### src/rtl/redmule_pkg.sv
// Shared RedMulE constants and the TCDM traffic generator state encoding.
package redmule_pkg;

    localparam int unsigned DATA_W     = 64;
    localparam int unsigned ID_W       = 8;
    localparam int unsigned TG_MAX_OUT = 4;

    typedef enum logic [2:0] {
        TG_IDLE,
        TG_WRITE,
        TG_WDRAIN,
        TG_READ,
        TG_RDRAIN
    } tg_state_e;

endpackage

### src/rtl/redmule_tg_pattern.sv
// Beat-address to data pattern: 32-bit word k of a beat carries address + 4k.
module redmule_tg_pattern #(
    parameter int unsigned DW = redmule_pkg::DATA_W
) (
    input  logic [31:0]   addr_i,
    output logic [DW-1:0] pattern_o
);

    localparam int unsigned NW = DW / 32;

    always_comb begin
        pattern_o = '0;
        for (int k = 0; k < NW; k++) begin
            pattern_o[k*32 +: 32] = addr_i + 32'(4 * k);
        end
    end

endmodule

### src/rtl/redmule_tcdm_traffic_gen.sv
// TCDM traffic generator: writes a strided address pattern, reads it back and
// counts mismatched read beats and response-ordering errors.
module redmule_tcdm_traffic_gen #(
    parameter int unsigned DW      = redmule_pkg::DATA_W,
    parameter int unsigned IW      = redmule_pkg::ID_W,
    parameter int unsigned MAX_OUT = redmule_pkg::TG_MAX_OUT
) (
    input  logic            clk_i,
    input  logic            rst_ni,
    input  logic            start_i,
    input  logic [31:0]     base_addr_i,
    input  logic [31:0]     stride_i,
    input  logic [15:0]     len_i,
    output logic            busy_o,
    output logic            done_o,
    output logic [15:0]     err_cnt_o,
    output logic            req_valid_o,
    input  logic            req_ready_i,
    output logic [31:0]     req_add_o,
    output logic            req_wen_o,
    output logic [DW/8-1:0] req_be_o,
    output logic [DW-1:0]   req_data_o,
    output logic [IW-1:0]   req_id_o,
    input  logic            resp_valid_i,
    input  logic [DW-1:0]   resp_data_i,
    input  logic [IW-1:0]   resp_id_i
);

    import redmule_pkg::*;

    localparam logic [3:0] MaxOut = 4'(MAX_OUT);

    tg_state_e   state_q, state_d;
    logic [31:0] base_q, base_d;
    logic [31:0] stride_q, stride_d;
    logic [15:0] len_q, len_d;
    logic [15:0] beat_q, beat_d;
    logic [31:0] addr_q, addr_d;
    logic [15:0] rsp_idx_q, rsp_idx_d;
    logic [31:0] exp_addr_q, exp_addr_d;
    logic [3:0]  out_cnt_q, out_cnt_d;
    logic [15:0] err_cnt_q, err_cnt_d;
    logic        done_q, done_d;

    logic [DW-1:0] gen_pattern, chk_pattern;
    logic          req_valid, req_fire, last_beat;
    logic          rsp_active, rsp_take, rsp_stray, id_bad, data_bad;
    logic [1:0]    err_inc;
    logic [16:0]   err_sum;

    redmule_tg_pattern #(.DW(DW)) i_gen_pattern (.addr_i(addr_q),     .pattern_o(gen_pattern));
    redmule_tg_pattern #(.DW(DW)) i_chk_pattern (.addr_i(exp_addr_q), .pattern_o(chk_pattern));

    // Throttle uses only the registered count, so a freed slot is reused one cycle later.
    assign req_valid  = ((state_q == TG_WRITE) || (state_q == TG_READ)) && (out_cnt_q < MaxOut);
    assign req_fire   = req_valid && req_ready_i;
    assign last_beat  = (beat_q == len_q - 16'd1);
    assign rsp_active = resp_valid_i && (state_q != TG_IDLE);
    assign rsp_take   = rsp_active && (out_cnt_q != 4'd0);
    assign rsp_stray  = rsp_active && (out_cnt_q == 4'd0);
    assign id_bad     = rsp_take && (resp_id_i != rsp_idx_q[IW-1:0]);
    assign data_bad   = rsp_take && ((state_q == TG_READ) || (state_q == TG_RDRAIN))
                        && (resp_data_i != chk_pattern);
    assign err_inc    = 2'(rsp_stray) + 2'(id_bad) + 2'(data_bad);
    assign err_sum    = {1'b0, err_cnt_q} + 17'(err_inc);

    // NOTE: every variable gets a default first so no path leaves one unassigned (no latches).
    always_comb begin
        state_d    = state_q;
        base_d     = base_q;
        stride_d   = stride_q;
        len_d      = len_q;
        beat_d     = beat_q;
        addr_d     = addr_q;
        rsp_idx_d  = rsp_idx_q;
        exp_addr_d = exp_addr_q;
        out_cnt_d  = out_cnt_q;
        done_d     = 1'b0;
        err_cnt_d  = err_sum[16] ? 16'hFFFF : err_sum[15:0];

        unique case ({req_fire, rsp_take})
            2'b10:   out_cnt_d = out_cnt_q + 4'd1;
            2'b01:   out_cnt_d = out_cnt_q - 4'd1;
            default: out_cnt_d = out_cnt_q;
        endcase

        if (rsp_take) begin
            rsp_idx_d  = rsp_idx_q + 16'd1;
            exp_addr_d = exp_addr_q + stride_q;
        end
        if (req_fire) begin
            beat_d = beat_q + 16'd1;
            addr_d = addr_q + stride_q;
        end

        unique case (state_q)
            TG_IDLE: begin
                if (start_i) begin
                    base_d     = base_addr_i;
                    stride_d   = stride_i;
                    len_d      = len_i;
                    beat_d     = '0;
                    addr_d     = base_addr_i;
                    rsp_idx_d  = '0;
                    exp_addr_d = base_addr_i;
                    out_cnt_d  = '0;
                    err_cnt_d  = '0;
                    if (len_i == 16'd0) done_d  = 1'b1;
                    else                state_d = TG_WRITE;
                end
            end
            TG_WRITE: if (req_fire && last_beat) state_d = TG_WDRAIN;
            TG_WDRAIN: begin
                if (out_cnt_q == 4'd0) begin
                    state_d    = TG_READ;
                    beat_d     = '0;
                    addr_d     = base_q;
                    rsp_idx_d  = '0;
                    exp_addr_d = base_q;
                end
            end
            TG_READ: if (req_fire && last_beat) state_d = TG_RDRAIN;
            TG_RDRAIN: begin
                if (out_cnt_q == 4'd0) begin
                    state_d = TG_IDLE;
                    done_d  = 1'b1;
                end
            end
            default: state_d = TG_IDLE;
        endcase
    end

    // NOTE: sequential state uses non-blocking assignments only.
    always_ff @(posedge clk_i or negedge rst_ni) begin
        if (!rst_ni) begin
            state_q    <= TG_IDLE;
            base_q     <= '0;
            stride_q   <= '0;
            len_q      <= '0;
            beat_q     <= '0;
            addr_q     <= '0;
            rsp_idx_q  <= '0;
            exp_addr_q <= '0;
            out_cnt_q  <= '0;
            err_cnt_q  <= '0;
            done_q     <= 1'b0;
        end else begin
            state_q    <= state_d;
            base_q     <= base_d;
            stride_q   <= stride_d;
            len_q      <= len_d;
            beat_q     <= beat_d;
            addr_q     <= addr_d;
            rsp_idx_q  <= rsp_idx_d;
            exp_addr_q <= exp_addr_d;
            out_cnt_q  <= out_cnt_d;
            err_cnt_q  <= err_cnt_d;
            done_q     <= done_d;
        end
    end

    assign busy_o      = (state_q != TG_IDLE);
    assign done_o      = done_q;
    assign err_cnt_o   = err_cnt_q;
    assign req_valid_o = req_valid;
    assign req_add_o   = req_valid ? addr_q : '0;
    assign req_wen_o   = (state_q != TG_WRITE);
    assign req_be_o    = req_valid ? '1 : '0;
    assign req_data_o  = (req_valid && (state_q == TG_WRITE)) ? gen_pattern : '0;
    assign req_id_o    = req_valid ? beat_q[IW-1:0] : '0;

endmodule

### config.mk
export PLATFORM = asap7
export DESIGN_NAME = redmule_tcdm_traffic_gen
export DESIGN_NICKNAME = d
export VERILOG_FILES = /design/src/rtl/redmule_pkg.sv /design/src/rtl/redmule_tg_pattern.sv /design/src/rtl/redmule_tcdm_traffic_gen.sv
export SDC_FILE = /design/constraint.sdc
export NUM_CORES = 1
export LEC_CHECK = 0
export BUFFER_PORTS_ARGS = -buffer_cell BUFx2_ASAP7_75t_R
export CAP_MARGIN = 20
export CORE_MARGIN = 1
export CORE_UTILIZATION = 45
export CORNER = TC
export CTS_BUF_LIST = BUFx4_ASAP7_75t_R BUFx8_ASAP7_75t_R
export CTS_CLUSTER_DIAMETER = 25
export DETAILED_ROUTE_END_ITERATION = 10
export MAX_ROUTING_LAYER = M5
export PLACE_DENSITY = 0.72
export SLEW_MARGIN = 20
export SYNTH_ARGS = -nofsm -noshare
export SYNTH_HDL_FRONTEND = slang
export SYNTH_SLANG_ARGS = --single-unit
### constraint.sdc
# times in ps, capacitances in fF
create_clock -name clk_i -period 1980 [get_ports clk_i]
set_clock_uncertainty 15 [all_clocks]
set_input_delay 198 -clock clk_i [delete_from_list [all_inputs] [get_ports clk_i]]
set_output_delay 198 -clock clk_i [all_outputs]
set_load 10 [all_outputs]
==> results of run 1 <==
layout make-up:
cell class                      count  area [µm²]
Tie cell                          192        8.40
Inverter                          114        5.02
Sequential cell                   192        72.8
Timing Repair Buffer              298        22.0
Fill cell                        2692         252
Tap cell                          168        4.90
Clock inverter                     14        2.92
Clock buffer                       18        3.15
Multi-Input combinational cell   1344         147
metrics by stage:
stage	instance area (µm²)	worst slack [ps]	cells
floorplan	244	979	1996
global placement	260	912	2308
detailed placement	260	899	2308
CTS	266	893	2340
global route	266	856	2340
finish	266	883	2340
placed cells by master, fill, tap and decap left out, types with 4 or more instances in the layout:
cell            n
BUFx3           9
AOI21x1        12
OA211x2        27
AO221x1         4
NAND2x1       104
XOR2x2        153
FAx1            7
OAI21x1        24
OR2x2          78
OA21x2         56
OR3x1          63
AND2x2         86
BUFx8          18
AO21x1        201
INVx1         113
AND4x1         25
CKINVDCx6p67    4
XNOR2x2       108
AO32x1          4
OA22x2          5
OR4x1          21
BUFx2         287
NOR2x1        128
TIEHIx1       192
AND5x1          9
NOR3x1          7
OR5x1          11
AND3x1        129
AO22x1          6
MAJx2          62
DFFASRHQNx1   192
sequential cells by signal, summed over array words and instances (netlist names):
register,flops
state_q,3
beat_q,16
rsp_idx_q,8
out_cnt_q,4
done_o,1
base_q,32
exp_addr_q,32
stride_q,32
err_cnt_o,16
addr_q,32
len_q,16
cells by family after synthesis:
| logic type | Yosys count | share of synthesized area [%] |
|---|---|---|
| flip-flops | 192 | 30.8 |
| AND/OR/NAND/NOR | 664 | 25.5 |
| adder cells (fa/ha/maj) | 69 | 4.05 |
| XOR/XNOR | 261 | 17.7 |
| buffers and inverters | 268 | 6.93 |
| other | 1 | 0.0185 |
| AO/OA/AOI/OAI | 350 | 14.9 |
power by group:
group | internal, W | leakage, nW | switching (W)
logic | 0.000454 | 149 | 0.000420
registers | 0.000197 | 33.1 | 0.000125
clock network | 0.0000363 | 6.55 | 0.0000500
total | 0.000687 | 188 | 0.000595
layer usage:
| layer | track usage, % | up-vias |
|---|---|---|
| M3 | 23.6 | 1163 |
| M5 | 3.09 | 0 |
| M4 | 3.84 | 183 |
| M6 | - | 0 |
| M2 | 26.0 | 9837 |
| M7 | - | - |
| M1 | - | 6492 |
final timing paths:
path / start / endpoint / slack [ps] / depth (start not counted)
worst max register to register: exp_addr_q[5] / err_cnt_o[10] / 883 / 25
min in group asynchronous: rst_ni / base_q[15] / 137 / 1
worst max-delay path: exp_addr_q[5] / err_cnt_o[10] / 883 / 25
max in group asynchronous: rst_ni / base_q[2] / 1612 / 2
worst min register to register: base_q[6] / base_q[6] / 54 / 2
worst min-delay path: base_q[6] / base_q[6] / 54 / 2
worst min-delay path, cell delays in order (launching register included):
cell	delay, ps
DFFASRHQNx1	54
INVx1	10
AO21x1	21
==> flow_summary.toml, run 1 <==
[run_status]
status = "finished clean"

[route]
wl_m3_mm = 2.94
viasPerCell = 7.55
wire_per_inst_um = 2.57
drcViolationCount = 0
ant_nets = 0
first_iter_violations = 392
wl_m2_mm = 2.17
drt-total-wl_mm = 6.01
first_pass_iters = 4
wl_m4_um = 668
vias = 17675
routed.top_layer = "M5"

[setup_path]
crit_type = "reg -> reg"
cp_max_fo = 14
crit_path_frequent_cell = "OR3x1"
critPathCaptureType = "register"
cp.buffers_inverters = 2
cp.arrival_ps = 1135
path_delay_family = "simple AND/OR/NAND/NOR gates"
cp.required_ps = 2019
cpPeakStageDelay_ps = 109
slowest_stage = "DFFASRHQNx1"
start_kind = "register"

[grt]
grt_max_degree = 96
grt_pass1_wl_mm = 8.88
grt_pass1_vias = 16341
track_usage_pct = 15.1
grt-ovfl-total = 0

[floorplan]
die_h_um = 24.9
design.core.area_um2 = 518
fp.dieW_um = 24.9
rows = 84
die-area_um2 = 620
io_pins = 289
start_util_pct = 45.5

[synth]
yosys_warnings = 1
synth_seq_cells = 192
synth_top_cell_area_share_pct = 30.8
synth_most_common_cell = "AO21x1"
seq_area_frac_synth_pct = 30.8
synthTopCellsByArea = "DFFASRHQNx1 31%, XOR2x2 10%, AO21x1 7.5%"
synth.top_cells.by_count = "201 x AO21x1, 192 x DFFASRHQNx1, 153 x XOR2x2"
async_flop_share_pct = 100
netlist_instances = 1805
yosys.area.top_type = "DFFASRHQNx1"
syn-mean-instance-area_um2 = 0.131
synth_area_um2 = 236
synth_cell_types = 40
synthFlopType = "DFFASRHQNx1"

[power_and_ir_drop]
power.total_w = 0.00128
ir_drop_v = 0.00102
p_leak_nw = 188
power.density_nw_per_um2 = 4820

[clocking]
cts_made_buffers = 17
cts_hold_buf = 0
htreeDepth = 4
cts_setup_buffers = 0
clockBufferDepth = 2
clock-sinks = 192
cts_tree = "built"
insertion_delay_ps = 73
cts-resized-gates = 0
path_clk_slew_ps = 22
clockRootBuffer = "BUFx8"

[timing]
post-route-period-util_pct = 55.4
tightest_slew_ps = 244
fin_crit_ps = 1097
finalSetupViolations = 0
hold-worst-slack_ps = 54.4
tns_ps = 0
slew-limit-headroom_pct = 23.8
max_freq_mhz = 912
maxSlewViolCount = 0
hold_violations = 0
rsz0062_at_grt = "no"

[cells_and_area]
final_nets = 2323
final_util_pct = 51.3
syn2layout_area_growth_pct = 12.7
drive_above_1_share_pct = 41.9
antenna_cells = 0

[placed_design]
hpwl_mm = 4.50
io_buffers = 288
gp_congestion = 0.715

[hold_path]
hold_path.class = "reg -> reg"

[run]
drv_cap = 0
(Power assumes the default switching activity.)
==> run 2: changes to the inputs <==
--- a/config.mk
+++ b/config.mk
@@ -5,6 +5,7 @@
 export SDC_FILE = /design/constraint.sdc
 export NUM_CORES = 1
 export LEC_CHECK = 0
+export ABC_AREA = 1
 export BUFFER_PORTS_ARGS = -buffer_cell BUFx2_ASAP7_75t_R
 export CAP_MARGIN = 20
 export CORE_MARGIN = 1
==> constraint.sdc (replaced) <==
# times in ps, capacitances in fF
create_clock -name clk_i -period 1150 [get_ports clk_i]
set_clock_uncertainty 15 [all_clocks]
set_input_delay 115 -clock clk_i [delete_from_list [all_inputs] [get_ports clk_i]]
set_output_delay 115 -clock clk_i [all_outputs]
set_load 10 [all_outputs]
==> run 2 against run 1 <==
- clock power grew 62%
- combinational power grew 75%
- register-to-register slack lost 590 ps
- first-iteration DRC count fell by 21%
- worst setup slack worse by 590 ps
- flip-flop and latch count unchanged
- global-route usage grew 0.096 points
- power rose by 64%
- via count up 5.5%
- utilization grew 0.48 points
- largest cell class unchanged
- highest routed layer unchanged
==> flow_summary.toml, run 2 <==
[clocking]
clockBufferDepth = 2
cts_tree = "built"
path_clk_slew_ps = 20
cts-resized-gates = 0
cts_setup_buffers = 0
clock-sinks = 192
clockRootBuffer = "BUFx8"
cts_made_buffers = 17
insertion_delay_ps = 73
cts_hold_buf = 0
htreeDepth = 4

[setup_path]
reg2reg_to = "err_cnt_o[4]"
endpoint = "err_cnt_o[4]"
critPathCaptureType = "register"
cp.required_ps = 1189
rr_worst_depth = 25
start_kind = "register"
cp.arrival_ps = 893
r2r-start = "exp_addr_q[2]"
startpoint = "exp_addr_q[2]"
ff2ff_setup_slack_ps = 296
cp_max_fo = 13
crit_type = "reg -> reg"

[route]
wire_per_inst_um = 2.43
viasPerCell = 7.34
wl_m3_mm = 2.95
first_iter_violations = 310
first_pass_iters = 4
ant_nets = 0
drcViolationCount = 0
vias = 18655
drt-total-wl_mm = 6.17
wl_m2_mm = 2.30
wl_m4_um = 711

[power_and_ir_drop]
switching_share_pct = 50.7
power.net_switching_w = 0.00107
power.total_w = 0.00211
power_frac_seq_pct = 20.7
internal_power_w = 0.00104
power.density_nw_per_um2 = 7660
comb_power_share_pct = 72.6
p_leak_nw = 201
ir_drop_v = 0.00184
clockPowerShare_pct = 6.6

[grt]
grt_max_degree = 105
grt-ovfl-total = 0
track_usage_pct = 15.2
grt_pass1_wl_mm = 9.30
grt_pass1_vias = 17098

[timing]
tns_ps = 0
maxSlewViolCount = 0
hold_violations = 0
finalSetupViolations = 0
slew-limit-headroom_pct = 25.0
fin_crit_ps = 854
max_freq_mhz = 1170
post-route-period-util_pct = 74.3
tightest_slew_ps = 240
rsz0062_at_grt = "no"

[synth]
netlist_instances = 1948
synth_most_common_cell = "AO21x1"
syn-mean-instance-area_um2 = 0.124
synthTopCellsByArea = "DFFASRHQNx1 30%, XOR2x2 11%, AO21x1 11%"
synthFlopType = "DFFASRHQNx1"
async_flop_share_pct = 100
synth.top_cells.by_count = "291 x AO21x1, 235 x INVx1, 192 x DFFASRHQNx1"
yosys.area.top_type = "DFFASRHQNx1"
yosys_warnings = 1
seq_area_frac_synth_pct = 30.1
synth_top_cell_area_share_pct = 30.1
synth_cell_types = 43
synth_seq_cells = 192
synth_area_um2 = 242

[cells_and_area]
final_nets = 2524
layout_commonest_cell = "AO21x1"
drive_above_1_share_pct = 33.2
multi_input_area_um2 = 151
seq_area_um2 = 72.8
final_util_pct = 51.8
syn2layout_area_growth_pct = 13.6
antenna_cells = 0
final_cell_mix = "291 x AO21x1, 287 x BUFx2, 232 x INVx1"
fillCellCount = 2802

[floorplan]
design.core.area_um2 = 530
io_pins = 289
rows = 85
die_h_um = 25.2
fp.dieW_um = 25.2
start_util_pct = 45.6
die-area_um2 = 634

[run_status]
status = "finished clean"

[placed_design]
gp_congestion = 0.679
io_buffers = 288
hpwl_mm = 4.69

[run]
drv_cap = 0

[hold_path]
hold_path.class = "in -> async"
[run 2: cell families (layout without fill, tap and decap cells)]
family,after synthesis,in the layout,synth area share [%]
fa+ha+maj,9,9,0.699
simple gates,676,676,26.6
other cells,1,192,0.0181
flops,192,192,30.1
buf+inv,340,571,7.43
xor+xnor,199,199,13.2
compound gates,531,531,22.0
[run 2: area by class of cell]
| cell class | instances | share of cell area, % |
|---|---|---|
| Clock buffer | 19 | 1.21 |
| Clock inverter | 10 | 0.446 |
| Inverter | 241 | 3.89 |
| Multi-Input combinational cell | 1415 | 55.0 |
| Sequential cell | 192 | 26.5 |
| Tap cell | 170 | 1.80 |
| Tie cell | 192 | 3.06 |
| Timing Repair Buffer | 301 | 8.11 |
[run 2: per-stage QoR]
step | hold slack [ps] | worst slack (ps) | std cells | instance area, µm²
3_5_place_dp | 46.7 | 302 | 2511 | 270
4_1_cts | 31.3 | 298 | 2540 | 275
3_3_place_gp | 44.6 | 313 | 2511 | 270
6_report | 30.3 | 296 | 2540 | 275
2_1_floorplan | 42.5 | 368 | 2139 | 250
5_1_grt | 24.9 | 264 | 2540 | 275
[run 2: critical path, stage by stage, from the launching register on]
cell and delay [ps]:
DFFASRHQNx1 89, OR4x1 61, OR3x2 52, NOR2x2 25, NAND2x2 22, NOR2x2 26, AND3x4 35, NAND2x1 10
XOR2x2 33, NOR2x1 12, NAND2x1 13, NOR2x1 16, NAND3x1 23, OAI21x1 19, FAx1 64, NAND2x1 20
FAx1 32, AND2x2 30, NAND2x1 14, NOR2x1 20, AND3x1 36, AND2x2 26, AND3x1 28, AND3x1 32
AND2x2 42, OA21x2 31
[run 2: routing by layer]
| layer | part of all wire [%] | global-route usage, % |
|---|---|---|
| M7 | 0 | - |
| M3 | 48 | 23.1 |
| M5 | 3.4 | 3.19 |
| M4 | 12 | 3.60 |
| M6 | 0 | - |
| M2 | 37 | 27.1 |
[run 2: power by group through the flow]
stage | clock [W] | sequential [W] | combinational, W
floorplan | 0 | 0.000394 | 0.00139
global placement | 0 | 0.000437 | 0.00151
detailed placement | 0 | 0.000440 | 0.00152
CTS | 0.000142 | 0.000436 | 0.00153
global route | 0.000147 | 0.000443 | 0.00159
finish | 0.000140 | 0.000436 | 0.00153
[run 2: worst min-delay path by stage]
stage                             from      endpoint  slack (ps)  cells after the start
after CTS                       rst_ni  stride_q[10]          31                      1
after floorplan           out_cnt_q[3]  out_cnt_q[3]          42                      1
after global placement    out_cnt_q[3]  out_cnt_q[3]          45                      1
after global routing            rst_ni  stride_q[10]          25                      1
after detailed placement  out_cnt_q[3]  out_cnt_q[3]          47                      1
final                           rst_ni  stride_q[10]          30                      1
==> run 3: changes to the inputs <==
--- a/config.mk
+++ b/config.mk
@@ -5,7 +5,7 @@
 export SDC_FILE = /design/constraint.sdc
 export NUM_CORES = 1
 export LEC_CHECK = 0
-export ABC_AREA = 1
+export ABC_AREA = 0
 export BUFFER_PORTS_ARGS = -buffer_cell BUFx2_ASAP7_75t_R
 export CAP_MARGIN = 20
 export CORE_MARGIN = 1
==> constraint.sdc (replaced) <==
# times in ps, capacitances in fF
create_clock -name clk_i -period 868 [get_ports clk_i]
set_clock_uncertainty 15 [all_clocks]
set_input_delay 86.8 -clock clk_i [delete_from_list [all_inputs] [get_ports clk_i]]
set_output_delay 86.8 -clock clk_i [all_outputs]
set_load 10 [all_outputs]
==> run 3 against run 2 <==
- the run now ends with setup timing unresolved
- clock power rose by 34%
- cell area down 1.3%
- hold slack got worse by 14 ps
- via count fell by 3.6%
- wire length fell by 0.75%
- worst setup slack lost 330 ps
- critical path type unchanged
- critical endpoint is now err_cnt_o[14]
- largest cell class unchanged
- highest routed layer unchanged
==> flow_summary.toml, run 3 (synthesis results as in run 1) <==
[hold_path]
holdPathEnd = "stride_q[26]"
hp-start = "stride_i[26]"
hold_path.class = "in -> reg"
whs_path_depth = 2

[setup_path]
critPathCaptureType = "register"
cp.arrival_ps = 942
startpoint = "exp_addr_q[6]"
ff2ff_setup_slack_ps = -36
rr_worst_depth = 25
start_kind = "register"
crit_type = "reg -> reg"
cp_max_fo = 3
reg2reg_to = "err_cnt_o[14]"
r2r-start = "exp_addr_q[6]"
cp.required_ps = 906

[cells_and_area]
syn2layout_area_growth_pct = 14.9
layout_commonest_cell = "BUFx2"
final_cell_mix = "287 x BUFx2, 200 x AO21x1, 192 x DFFASRHQNx1, 192 x TIEHIx1, 153 x XOR2x2"
stdcell_count = 2407
drive_above_1_share_pct = 43.7
final_nets = 2390
antenna_cells = 0
fin_area_um2 = 271
final_util_pct = 52.3

[timing]
max_freq_mhz = 1110
slew-limit-headroom_pct = 23.3
finalWorstSetupSlack_ps = -36.4
fin_crit_ps = 904
maxSlewViolCount = 0
hold_violations = 0
post-route-period-util_pct = 104
finalSetupViolations = 15
rsz0062_at_grt = "yes"
tightest_slew_ps = 246

[clocking]
cts_made_buffers = 17
clockRootBuffer = "BUFx8"
clock-sinks = 192
cts_hold_buf = 0
cts_tree = "built"
path_clk_slew_ps = 21
htreeDepth = 4
clockBufferDepth = 2
insertion_delay_ps = 75

[floorplan]
design.core.area_um2 = 518
io_pins = 289
fp.dieW_um = 24.9
die_h_um = 24.9
die-area_um2 = 620
rows = 84
start_util_pct = 45.5

[power_and_ir_drop]
ir_drop_v = 0.00264
power.total_w = 0.00297
power.density_nw_per_um2 = 10900
p_leak_nw = 198

[route]
viasPerCell = 7.47
first_pass_iters = 4
drt-total-wl_mm = 6.12
ant_nets = 0
drcViolationCount = 0
first_iter_violations = 364
vias = 17979
wire_per_inst_um = 2.54

[placed_design]
dpl.cell_count = 2366
dpl_cell_area_um2 = 265
hpwl_mm = 4.68
gp_congestion = 0.686
io_buffers = 288

[grt]
grt-ovfl-total = 0
grt_pass1_wl_mm = 9.09
grt_pass1_vias = 16421
track_usage_pct = 15.4
grt_max_degree = 82

[run]
drv_cap = 0

[run_status]
violations = "setup timing"
status = "finished with violations"
## run 3: cell count changes in the layout (fill, tap and decap cells not counted), sizes merged, moves of 23 or more
| cell | delta |
|---|---|
| AND2 | -55 |
| AND3 | -28 |
| AO21 | -90 |
| AOI21 | -64 |
| BUF | +63 |
| INV | -125 |
| MAJ | +60 |
| NOR2 | -63 |
| OA211 | +23 |
| OAI21 | -52 |
| OR2 | +76 |
| OR3 | +50 |
| XNOR2 | +74 |
## run 3: area by class of cell
| type | count | area (µm²) |
|---|---|---|
| clock buffer | 18 | 3.08 |
| sequential | 192 | 72.8 |
| timing repair buffer | 365 | 28.1 |
| tap | 168 | 4.90 |
| inverter | 114 | 5.02 |
| clock inverter | 14 | 2.14 |
| tie | 192 | 8.40 |
| fill | 2633 | 247 |
| multi-input combinational | 1344 | 147 |
## run 3: worst max-delay path, cell delays in order, from the launching register on
cell	delay [ps]
DFFASRHQNx1	63
OR4x1	46
OR4x1	43
OR5x1	53
OR4x1	42
OR3x1	36
OR4x1	45
OR3x1	37
OR2x2	26
XNOR2x2	29
AND4x1	27
AO21x2	28
FAx1	50
INVx1	14
OR2x2	26
FAx1	26
INVx1	14
OR3x1	31
OR3x1	35
OR3x1	34
OR2x2	26
OR3x1	32
OR2x2	30
OR3x1	36
NAND2x1	14
AND3x1	26
## run 3: through the flow
stage                     worst slack [ps]  hold WS (ps)  setup TNS [ps]
after floorplan                       -117          50.6           -1563
after global placement               -45.4          53.6            -471
after detailed placement             -54.2          54.2            -612
after CTS                            -30.5          14.3            -323
after global routing                 -58.0          11.0            -803
final                                -36.4          16.6            -456
## run 3: worst max-delay path by stage
stage / endpoint
detailed placement: err_cnt_o[14]
global placement: err_cnt_o[14]
global route: err_cnt_o[14]
finish: err_cnt_o[14]
CTS: err_cnt_o[14]
floorplan: err_cnt_o[14]
## run 3: what timing repair did
item | 4_1_cts | 5_1_grt
pin swaps | 21 | 3
gates resized for setup | 1 | 1
gates cloned | 0 | 1
setup endpoints to repair | 16 | 17
setup buffers | 5 | 3
## run 3: power breakdown
group          switching (W)  internal, W
Clock               0.000109    0.0000788
Sequential          0.000204     0.000449
Combinational        0.00105      0.00107
Total                0.00136      0.00160
## run 3: metal layers
metal	track usage [%]	wire, µm	vias to the layer above	part of all wire (%)
M2	26.6	2260	10002	37
M7	-	0	-	0
M5	3.26	227	0	3.7
M1	-	-	6627	-
M4	2.90	580	190	9.5
M6	-	0	0	0
M3	24.8	3050	1160	50
